==> src/rtl/flow_fifo_pkg.sv <==
// Shared width helpers for the flow_fifo elastic buffer.
package flow_fifo_pkg;

    function automatic int ptr_width(input int num);
        return (num > 1) ? $clog2(num) : 1;
    endfunction

    function automatic int cnt_width(input int num);
        return $clog2(num + 1);
    endfunction

endpackage

==> src/rtl/flow_fifo_mem.sv <==
// Storage array for flow_fifo: one write port, one asynchronous read port, no reset.
module flow_fifo_mem
    import flow_fifo_pkg::*;
#(
    parameter int NUM   = 8,
    parameter int WIDTH = 32
) (
    input  logic                        clk,
    input  logic                        we,
    input  logic [ptr_width(NUM)-1:0]   wr_addr,
    input  logic [WIDTH-1:0]            wr_data,
    input  logic [ptr_width(NUM)-1:0]   rd_addr,
    output logic [WIDTH-1:0]            rd_data
);

    logic [WIDTH-1:0] mem [NUM];

    always_ff @(posedge clk) begin
        if (we) begin
            mem[wr_addr] <= wr_data;
        end
    end

    assign rd_data = mem[rd_addr];

endmodule

==> src/rtl/flow_fifo.sv <==
// Ready/valid FIFO with registered head stage, occupancy count and almost flags.
// Define FLOW_FIFO_BYPASS_EN for a zero-latency path while the FIFO is empty.
module flow_fifo
    import flow_fifo_pkg::*;
#(
    parameter int NUM       = 8,
    parameter int WIDTH     = 32,
    parameter int AF_MARGIN = 1,
    parameter int AE_MARGIN = 1
) (
    input  logic                        clk,
    input  logic                        rst,
    input  logic                        IN_flush,
    input  logic [WIDTH-1:0]            IN_data,
    input  logic                        IN_valid,
    output logic                        IN_ready,
    output logic [WIDTH-1:0]            OUT_data,
    output logic                        OUT_valid,
    input  logic                        OUT_ready,
    output logic [cnt_width(NUM)-1:0]   OUT_count,
    output logic                        OUT_almostFull,
    output logic                        OUT_almostEmpty
);

    localparam int PW = ptr_width(NUM);
    localparam int CW = cnt_width(NUM);
    localparam logic [PW-1:0] PTR_LAST = PW'(NUM - 1);
    localparam logic [CW-1:0] CNT_FULL = CW'(NUM);
    localparam logic [CW-1:0] CNT_AF   = CW'(NUM - AF_MARGIN);
    localparam logic [CW-1:0] CNT_AE   = CW'(AE_MARGIN);

    logic [PW-1:0]    wr_ptr_reg, wr_ptr_next;
    logic [PW-1:0]    rd_ptr_reg, rd_ptr_next;
    logic [CW-1:0]    count_reg, count_next;
    logic [WIDTH-1:0] out_data_reg, out_data_next;
    logic             out_valid_reg, out_valid_next;
    logic             in_ready_reg, in_ready_next;
    logic             af_reg, af_next;
    logic             ae_reg, ae_next;

    logic             push, pop, mem_empty, load_out, mem_we;
    logic             byp_active, bypass_take;
    logic [WIDTH-1:0] rd_data;

    function automatic logic [PW-1:0] ptr_inc(input logic [PW-1:0] p);
        return (p == PTR_LAST) ? '0 : p + 1'b1;
    endfunction

`ifdef FLOW_FIFO_BYPASS_EN
    assign byp_active = (count_reg == '0) && IN_valid;
`else
    assign byp_active = 1'b0;
`endif

    assign bypass_take = byp_active && OUT_ready;
    assign OUT_valid   = out_valid_reg || byp_active;
    assign OUT_data    = byp_active ? IN_data : out_data_reg;

    always_comb begin
        push           = IN_valid && in_ready_reg;
        pop            = OUT_valid && OUT_ready;
        // Memory holds everything except the entry sitting in the head register.
        mem_empty      = (count_reg == CW'(out_valid_reg));
        load_out       = !out_valid_reg || pop;
        wr_ptr_next    = wr_ptr_reg;
        rd_ptr_next    = rd_ptr_reg;
        count_next     = count_reg;
        out_data_next  = out_data_reg;
        out_valid_next = out_valid_reg;
        mem_we         = 1'b0;

        if (IN_flush) begin
            wr_ptr_next    = '0;
            rd_ptr_next    = '0;
            count_next     = '0;
            out_valid_next = 1'b0;
        end else begin
            if (load_out) begin
                if (!mem_empty) begin
                    out_data_next  = rd_data;
                    out_valid_next = 1'b1;
                    rd_ptr_next    = ptr_inc(rd_ptr_reg);
                end else if (push && !bypass_take) begin
                    out_data_next  = IN_data;
                    out_valid_next = 1'b1;
                end else begin
                    out_valid_next = 1'b0;
                end
            end
            mem_we = rst && push && !bypass_take && !(load_out && mem_empty);
            if (mem_we) begin
                wr_ptr_next = ptr_inc(wr_ptr_reg);
            end
            if (push && !pop) begin
                count_next = count_reg + 1'b1;
            end else if (pop && !push) begin
                count_next = count_reg - 1'b1;
            end
        end

        in_ready_next = (count_next != CNT_FULL);
        af_next       = (count_next >= CNT_AF);
        ae_next       = (count_next <= CNT_AE);
    end

    always_ff @(posedge clk) begin
        if (!rst) begin
            wr_ptr_reg    <= '0;
            rd_ptr_reg    <= '0;
            count_reg     <= '0;
            out_data_reg  <= '0;
            out_valid_reg <= 1'b0;
            in_ready_reg  <= 1'b1;
            af_reg        <= 1'b0;
            ae_reg        <= 1'b1;
        end else begin
            wr_ptr_reg    <= wr_ptr_next;
            rd_ptr_reg    <= rd_ptr_next;
            count_reg     <= count_next;
            out_data_reg  <= out_data_next;
            out_valid_reg <= out_valid_next;
            in_ready_reg  <= in_ready_next;
            af_reg        <= af_next;
            ae_reg        <= ae_next;
        end
    end

    flow_fifo_mem #(
        .NUM   (NUM),
        .WIDTH (WIDTH)
    ) u_mem (
        .clk     (clk),
        .we      (mem_we),
        .wr_addr (wr_ptr_reg),
        .wr_data (IN_data),
        .rd_addr (rd_ptr_reg),
        .rd_data (rd_data)
    );

    assign IN_ready        = in_ready_reg;
    assign OUT_count       = count_reg;
    assign OUT_almostFull  = af_reg;
    assign OUT_almostEmpty = ae_reg;

endmodule

==> config.mk <==
export PLATFORM = ihp-sg13g2
export DESIGN_NAME = flow_fifo
export DESIGN_NICKNAME = d
export VERILOG_FILES = /design/src/rtl/flow_fifo_pkg.sv /design/src/rtl/flow_fifo_mem.sv /design/src/rtl/flow_fifo.sv
export SDC_FILE = /design/constraint.sdc
export NUM_CORES = 1
export LEC_CHECK = 0
export ABC_AREA = 1
export BUFFER_PORTS_ARGS = -buffer_cell sg13g2_buf_2
export CORE_ASPECT_RATIO = 0.75
export CORE_MARGIN = 20
export CORE_UTILIZATION = 65
export DETAILED_ROUTE_END_ITERATION = 10
export PLACE_DENSITY_LB_ADDON = 0.15
export SKIP_LAST_GASP = 1
export SLEW_MARGIN = 20
export SYNTH_ARGS = -nofsm -noshare
export SYNTH_HDL_FRONTEND = slang
export SYNTH_SLANG_ARGS = --single-unit
==> constraint.sdc <==
create_clock -name clk -period 2 [get_ports clk]
set_input_delay 0 -clock clk [delete_from_list [all_inputs] [get_ports clk]]
set_output_delay 0 -clock clk [all_outputs]
set_load 0.01 [all_outputs]
==> impl_metrics.toml, run 1 <==
[cts]
cts-resized-gates = 0
clk_latency_ps = 310
numClockSinks = 305
clock_path_buffers = 3
cts_tree = "built"
cts_root_buf = "buf_8"
hold_buffers = 36
cts_inserted_buffers = 48
cts_setup_buffers = 0
clk_pin_slew_worst_paths_ps = 30
cts_htree_levels = 3

[sta]
report.final.slew_viol_count = 0
rsz0062_at_grt = "false"
finalCritPeriodShare = 0.905
setup_viol = 0
drv_fanout = 0
period_needed_ps = 1810
setup_slack_ps = 189
final.setup.tns_ps = 0
skew_ps = 6.24
max_freq_mhz = 552
worst_slew_pin_slew_ps = 444
relSlewSlack = 0.823
hold_viol = 0

[routing]
via_per_inst = 5.77
drtIter0Drc = 767
drc = 0
wire_per_inst_um = 25.2
metal2_length_um = 30500
dr_wl_metal3_um = 27900
vias = 14035
route.metal4.wl_um = 2940
dr.pass1.iters = 5
finalWirelength_um = 61400
antenna_left = 0

[power_and_ir_drop]
switching_share = 0.171
leakagePower_nw = 771
ir_drop_v = 0.0106
seqPwrFrac = 0.591
p_per_area_nw_per_um2 = 440
power.share.combinational = 0.069
power_frac_clock = 0.339
p_switching_w = 0.00256
p_int_w = 0.0124

[worst_setup_path]
path_max_fanout = 8
r2r_end = "out_data_reg[29]"
ff2ff_path_depth = 9
crit_type = "flip-flop to flip-flop"
critPathCapture = "out_data_reg[29]"
worstPathArrival_ps = 2000
rrSetupSlack_ps = 190
start_kind = "flip-flop"
worstPathRequired_ps = 2190
cp-end-kind = "flip-flop"

[floorplanning]
tapCellCount = 0
pin_count = 77
die_area_um2 = 63500
row_count = 47
die_width_um = 284
start_util = 0.673
placeableCoreArea_um2 = 43300
chipHeight_um = 223

[placement]
place_area_um2 = 31300
gp_congestion = 0.488
dp_slack_ps = 385
io_buffers = 76
hpwl_um = 46000

[global_route]
grt_usage = 0.125
grt_pass1_wl_um = 95600
gr-total-overflow = 0
grt_pass1_vias = 14103
grt_max_degree = 9
grt_antenna_before_repair = 0

[hold_path]
worstHoldPathType = "input port to flip-flop"

[final_layout]
syn_to_final_growth_pct = 16.7
final_cell_mix = "nand2_1, dfrbpq_1, tiehi"
largest_reg_flops = 256
final_area_um2 = 34000
layout_commonest_cell = "nand2_1"
diodes = 0
final_nets = 2470
drive_gt1_frac = 0.0744

[flow_run]
cap_violations = 0

[yosys]
synth_area_per_cell_um2 = 15.2
yosys_warnings = 1
seq_area_frac_synth = 0.513
synth_seq_cells = 305
ys_types = 25
netlist_area_um2 = 29100
syn_inst = 1912

[status]
outcome = "finished clean"
## through the flow
stage	instances	hold slack, ps	power, W	util
global route	2434	58.2	0.0153	0.785
global placement	2345	217	0.00982	0.723
CTS	2434	34.2	0.0149	0.785
detailed placement	2347	219	0.00986	0.723
floorplan	2216	131	0.00952	-
finish	2434	56.7	0.0149	0.785
## kinds of logic (layout without fill, tap and decap cells)
group / after synthesis / after routing / synth area share
and+or+nand+nor: 910 / 910 / 0.258
DFF: 305 / 305 / 0.513
buffers and inverters: 331 / 549 / 0.114
AOI/OAI and AO/OA: 358 / 358 / 0.111
other: 1 / 305 / 0.000249
xor gates and xnor gates: 7 / 7 / 0.00349
## layout make-up
| class | instances | area (um2) |
|---|---|---|
| Multi-Input combinational cell | 1275 | 10900 |
| Sequential cell | 305 | 14900 |
| Inverter | 153 | 835 |
| Timing Repair Buffer | 345 | 3080 |
| Fill cell | 1876 | 9320 |
| Tie cell | 305 | 2210 |
| Clock inverter | 1 | 5.44 |
| Clock buffer | 50 | 2070 |
## metal layers
metal / part of all wire / track usage / vias to the layer above
Metal1: - / - / 7167
Metal2: 0.50 / 0.297 / 6390
Metal3: 0.45 / 0.210 / 472
Metal4: 0.048 / 0.00282 / 6
Metal5: 0.0012 / 0 / -
## worst min-delay path by stage
stage,endpoint,cells past startpoint,from
floorplan,IN_ready,3,IN_flush
global placement,out_data_reg[31],3,rst
detailed placement,out_data_reg[0],3,rst
CTS,out_valid_reg,5,IN_valid
global route,out_valid_reg,5,IN_valid
finish,out_valid_reg,5,IN_valid
## synthesized netlist by cell type
cell type,count,area share
nand3_1,268,0.083
inv_2,1,0.00025
o21ai_1,194,0.060
nand3b_1,32,0.014
buf_4,14,0.0070
nand2b_1,66,0.021
nor2b_2,1,0.00044
buf_2,7,0.0022
nor3_1,10,0.0031
nand2_2,21,0.0078
inv_1,152,0.028
nor3_2,1,0.00056
nor2_1,52,0.013
buf_16,11,0.017
xor2_1,1,0.00050
buf_8,41,0.033
nand4_1,1,0.00037
buf_1,105,0.026
a21oi_1,164,0.051
dfrbpq_1,305,0.51
nor2b_1,1,0.00031
tiehi,1,0.00025
nand2_1,454,0.11
nor2_2,3,0.0011
xnor2_1,6,0.0030
## critical path, cell delays in order (launching register included)
cell and delay, ps:
dfrbpq_1 310, buf_2 210, buf_1 180, buf_1 190, nor2_1 70, nand3b_1 120
nand3_1 70, nand3_1 90, a21oi_1 70, dlygate4sd3_1 380
## power by group through the flow
| stage | combinational [W] | clock (W) | sequential (W) |
|---|---|---|---|
| 2_1_floorplan | 0.000653 | 0 | 0.00887 |
| 3_3_place_gp | 0.000928 | 0 | 0.00889 |
| 3_5_place_dp | 0.000957 | 0 | 0.00890 |
| 4_1_cts | 0.00101 | 0.00507 | 0.00884 |
| 5_1_grt | 0.00116 | 0.00528 | 0.00886 |
| 6_report | 0.00104 | 0.00507 | 0.00884 |
Power figures use the tool's default switching activity.
==> inputs of run 2 (changes only) <==
- CORE_UTILIZATION: 65 -> 50
- clock period: 2 -> 1.7 ns (I/O delays scaled with it)
==> impl_metrics.toml, run 2 (synthesis results as in run 1) <==
[global_route]
grt_usage = 0.101
gr-total-overflow = 0
grt_max_degree = 9
grt_pass1_wl_um = 95200
grt_pass1_vias = 13934
grt_antenna_before_repair = 0

[floorplanning]
chipHeight_um = 249
die_area_um2 = 79400
placeableCoreArea_um2 = 56800
start_util = 0.513
tapCellCount = 0
pin_count = 77
row_count = 54
die_width_um = 319

[routing]
route.metal4.wl_um = 1520
drtIter0Drc = 686
drc = 0
via_per_inst = 5.53
dr_wl_metal3_um = 30200
dr.pass1.iters = 5
vias = 13544
finalWirelength_um = 61700
metal2_length_um = 29900
wire_per_inst_um = 25.2
antenna_left = 0

[worst_setup_path]
rrSetupSlack_ps = 160
ff2ff_path_depth = 7
r2r_end = "u_mem.mem[3][31]"
cp-end-kind = "flip-flop"
start_kind = "flip-flop"
path_max_fanout = 8
worstPathRequired_ps = 1830
r2r-start = "OUT_count[0]"
crit_type = "flip-flop to flip-flop"
worstPathArrival_ps = 1670
cp-startpoint = "OUT_count[0]"

[sta]
period_needed_ps = 1540
setup_viol = 0
report.final.slew_viol_count = 0
finalCritPeriodShare = 0.903
worst_slew_pin_slew_ps = 288
hold_viol = 0
rsz0062_at_grt = "false"
final.setup.tns_ps = 0
whs_ps = 124
relSlewSlack = 0.885
max_freq_mhz = 651
skew_ps = 4.97
drv_fanout = 0

[flow_run]
cap_violations = 0

[status]
outcome = "finished clean"

[placement]
io_buffers = 76
gp_congestion = 0.489
hpwl_um = 47200

[cts]
numClockSinks = 305
cts_inserted_buffers = 48
cts_root_buf = "buf_16"
clk_latency_ps = 270
cts_tree = "built"
clock_path_buffers = 3
cts_htree_levels = 3
clk_pin_slew_worst_paths_ps = 20

[final_layout]
final_nets = 2484
largest_reg_flops = 256
final_cell_mix = "nand2_1, dfrbpq_1, tiehi"
layout_commonest_cell = "nand2_1"
drive_gt1_frac = 0.0956
diodes = 0
syn_to_final_growth_pct = 19.0

[hold_path]
worstHoldPathType = "input port to flip-flop"
min_from = "IN_valid"
hold_end = "out_valid_reg"
min_path_cells = 5

[power_and_ir_drop]
leakagePower_nw = 1560
ir_drop_v = 0.0542
p_per_area_nw_per_um2 = 522
## run 2: cell types whose count changed in the layout (fill, tap and decap cells not counted), sizes merged
cell	previous run	this run
buf	359	374
dlygate4sd3	36	35
## run 2: layout make-up
class / count / area [um2]
tie cells: 305 / 2210
fillers: 3059 / 22200
clock inverters: 1 / 5.44
multi-input cells: 1275 / 10900
inverters: 153 / 835
flip-flops and latches: 305 / 14900
repair buffers: 359 / 3550
clock buffers: 50 / 2270
## run 2: worst max-delay path, stage by stage, from the launching register on
cell and delay, ps:
dfrbpq_1 260, xor2_1 170, nor3_1 70, nor3_2 230
nand2_1 260, buf_1 170, buf_2 130, o21ai_1 110
## run 2: timing repair
action / in CTS / in global routing
setup buffers: 0 / 3
endpoints found under the setup margin: 0 / 16
endpoints found under the hold margin: 221 / 0
hold buffers: 35 / 0
gates resized for setup: 0 / 1
## run 2: per-layer routing
metal | vias to the layer above | GRT usage | share of wire
Metal1 | 7212 | - | -
Metal4 | 6 | 0.000598 | 0.025
Metal3 | 252 | 0.182 | 0.49
Metal5 | - | 0 | 0.0012
Metal2 | 6074 | 0.227 | 0.48
## run 2: worst max-delay path by stage
stage	to	cells after the start	slack, ps
finish	u_mem.mem[3][31]	7	160
global route	u_mem.mem[0][13]	8	30
CTS	u_mem.mem[6][31]	9	120
detailed placement	u_mem.mem[6][31]	9	130
global placement	u_mem.mem[2][11]	8	200
floorplan	u_mem.mem[4][0]	9	510
## run 2: metrics by stage
stage / cells / power (W) / area, um2 / utilization / worst slack, ps
6_report: 2448 / 0.0181 / 34700 / 0.610 / 164
3_3_place_gp: 2359 / 0.0116 / 31800 / 0.559 / 196
4_1_cts: 2445 / 0.0181 / 34600 / 0.609 / 121
3_5_place_dp: 2359 / 0.0116 / 31800 / 0.559 / 132
2_1_floorplan: 2216 / 0.0112 / 31300 / - / 507
5_1_grt: 2448 / 0.0186 / 34700 / 0.610 / 26.4
## run 2: report_power, final
group	total, W	internal [W]	switching [W]
Sequential	0.0104	0.0102	0.000153
Combinational	0.00121	0.000452	0.000754
Clock	0.00648	0.00428	0.00220
==> inputs of run 3 (changes only) <==
- GPL_TIMING_DRIVEN: not set -> 0
==> impl_metrics.toml, run 3 (synthesis results as in run 1) <==
[final_layout]
fillCellCount = 2999
syn_to_final_growth_pct = 21.7
final_cell_mix = "nand2_1, tiehi, dfrbpq_1"
layout_commonest_cell = "nand2_1"
largest_reg_flops = 256
final_nets = 2505
final_area_um2 = 35500
diodes = 0
drive_gt1_frac = 0.0996

[sta]
setup_viol = 0
rsz0062_at_grt = "true"
skew_ps = 6.27
relSlewSlack = 0.794
finalCritPeriodShare = 0.956
report.final.slew_viol_count = 0
period_needed_ps = 1630
hold_viol = 0
drv_fanout = 0
max_freq_mhz = 615
setup_slack_ps = 74.0
worst_slew_pin_slew_ps = 517

[cts]
cts_inserted_buffers = 48
cts_root_buf = "buf_16"
cts_tree = "built"
cts_htree_levels = 3
numClockSinks = 305
clock_path_buffers = 3
clk_pin_slew_worst_paths_ps = 20
clk_latency_ps = 270

[floorplanning]
tapCellCount = 0
row_count = 54
start_util = 0.513
placeableCoreArea_um2 = 56800
die_area_um2 = 79400
chipHeight_um = 249
die_width_um = 319
pin_count = 77

[global_route]
grt_pass1_vias = 14591
grt_max_degree = 9
grt_antenna_before_repair = 0
grt_usage = 0.119
gr-total-overflow = 0
grt_pass1_wl_um = 108000

[flow_run]
cap_violations = 0

[power_and_ir_drop]
leakagePower_nw = 1540
ir_drop_v = 0.0120
p_per_area_nw_per_um2 = 514

[routing]
drc = 0
dr.pass1.iters = 5
drtIter0Drc = 899
antenna_left = 0
via_per_inst = 5.64
finalWirelength_um = 72500
wire_per_inst_um = 29.4
vias = 13923

[worst_setup_path]
start_kind = "flip-flop"
crit_slowest_cell = "buf_2"
rrSetupSlack_ps = 70
worstPathRequired_ps = 1850
worstPathArrival_ps = 1770
critPathCapture = "out_data_reg[24]"
path_max_fanout = 8
crit_family = "buffers and inverters"
r2r_end = "out_data_reg[24]"
crit_type = "flip-flop to flip-flop"
cp_slowest_stage_delay_ps = 200
cp-end-kind = "flip-flop"
ff2ff_path_depth = 10
crit_cells = 10
path_buf_inv = 5
path_cells = "buf_1 > buf_2 > buf_2 > buf_1 > buf_4 > a21oi_1 > o21ai_1 > nand3_1 > nand3_1 > a21oi_1"

[status]
outcome = "finished clean"

[placement]
gp_congestion = 0.488
dp_slack_ps = -674
io_buffers = 43
place_area_um2 = 32700
hpwl_um = 58300

[hold_path]
worstHoldPathType = "input port to flip-flop"
[run 3: changes by cell type in the layout (fill, tap and decap cells not counted), sizes merged]
cell	delta
buf	+42
dlygate4sd3	-21
[run 3: worst min path at each step]
stage,start,endpoint,slack [ps],cells after the start
after global placement,rst,out_data_reg[31],220,3
final,IN_data[11],u_mem.mem[6][11],30,3
after floorplan,IN_flush,IN_ready,130,3
after detailed placement,OUT_almostFull,OUT_almostFull,230,1
after global routing,IN_data[11],u_mem.mem[7][11],20,3
after CTS,IN_data[8],u_mem.mem[5][8],3,3
[run 3: final cells by class]
type | instances | area [um2] | area share
flip-flops and latches | 305 | 14900 | 0.421
multi-input cells | 1275 | 10900 | 0.306
plain buffers | 177 | 2500 | 0.0704
clock buffers | 50 | 2270 | 0.0639
tie cells | 305 | 2210 | 0.0624
repair buffers | 203 | 1830 | 0.0516
inverters | 153 | 836 | 0.0236
clock inverters | 1 | 5.44 | 0.000153
[run 3: timing repair]
action	CTS	global route
setup buffers	3	10
endpoints found under the setup margin	186	202
hold endpoints to repair	41	1
hold buffers	13	1
pin swaps	2	3
gates resized for setup	29	32
[run 3: layer usage]
| layer | vias up | track usage | routed length [um] |
|---|---|---|---|
| Metal1 | 7242 | - | - |
| Metal2 | 6372 | 0.263 | 34100 |
| Metal3 | 306 | 0.218 | 36500 |
| Metal4 | 3 | 0.000816 | 1960 |
| Metal5 | - | 0 | 21 |
[run 3: through the flow]
stage / power, W / setup TNS [ps] / instances / util / hold slack [ps]
after floorplan: 0.0112 / 0 / 2216 / - / 131
after global placement: 0.0116 / 0 / 2259 / 0.558 / 225
after detailed placement: 0.0117 / -56730 / 2392 / 0.575 / 230
after CTS: 0.0182 / 0 / 2459 / 0.621 / 3.07
after global routing: 0.0187 / -36.2 / 2469 / 0.624 / 19.6
final: 0.0182 / 0 / 2469 / 0.624 / 32.5
[run 3: power by group]
part	total (W)	switching [W]	internal, W
Combinational	0.00131	0.000853	0.000458
Clock	0.00650	0.00222	0.00428
Sequential	0.0104	0.000149	0.0102
Total	0.0182	0.00322	0.0150
[run 3: worst register-to-register path, stage by stage (launching register included)]
cell and delay [ps]:
dfrbpq_1 170, buf_1 120, buf_2 150, buf_2 200, buf_1 200, buf_4 200, a21oi_1 100, o21ai_1 50
nand3_1 160, nand3_1 100, a21oi_1 70
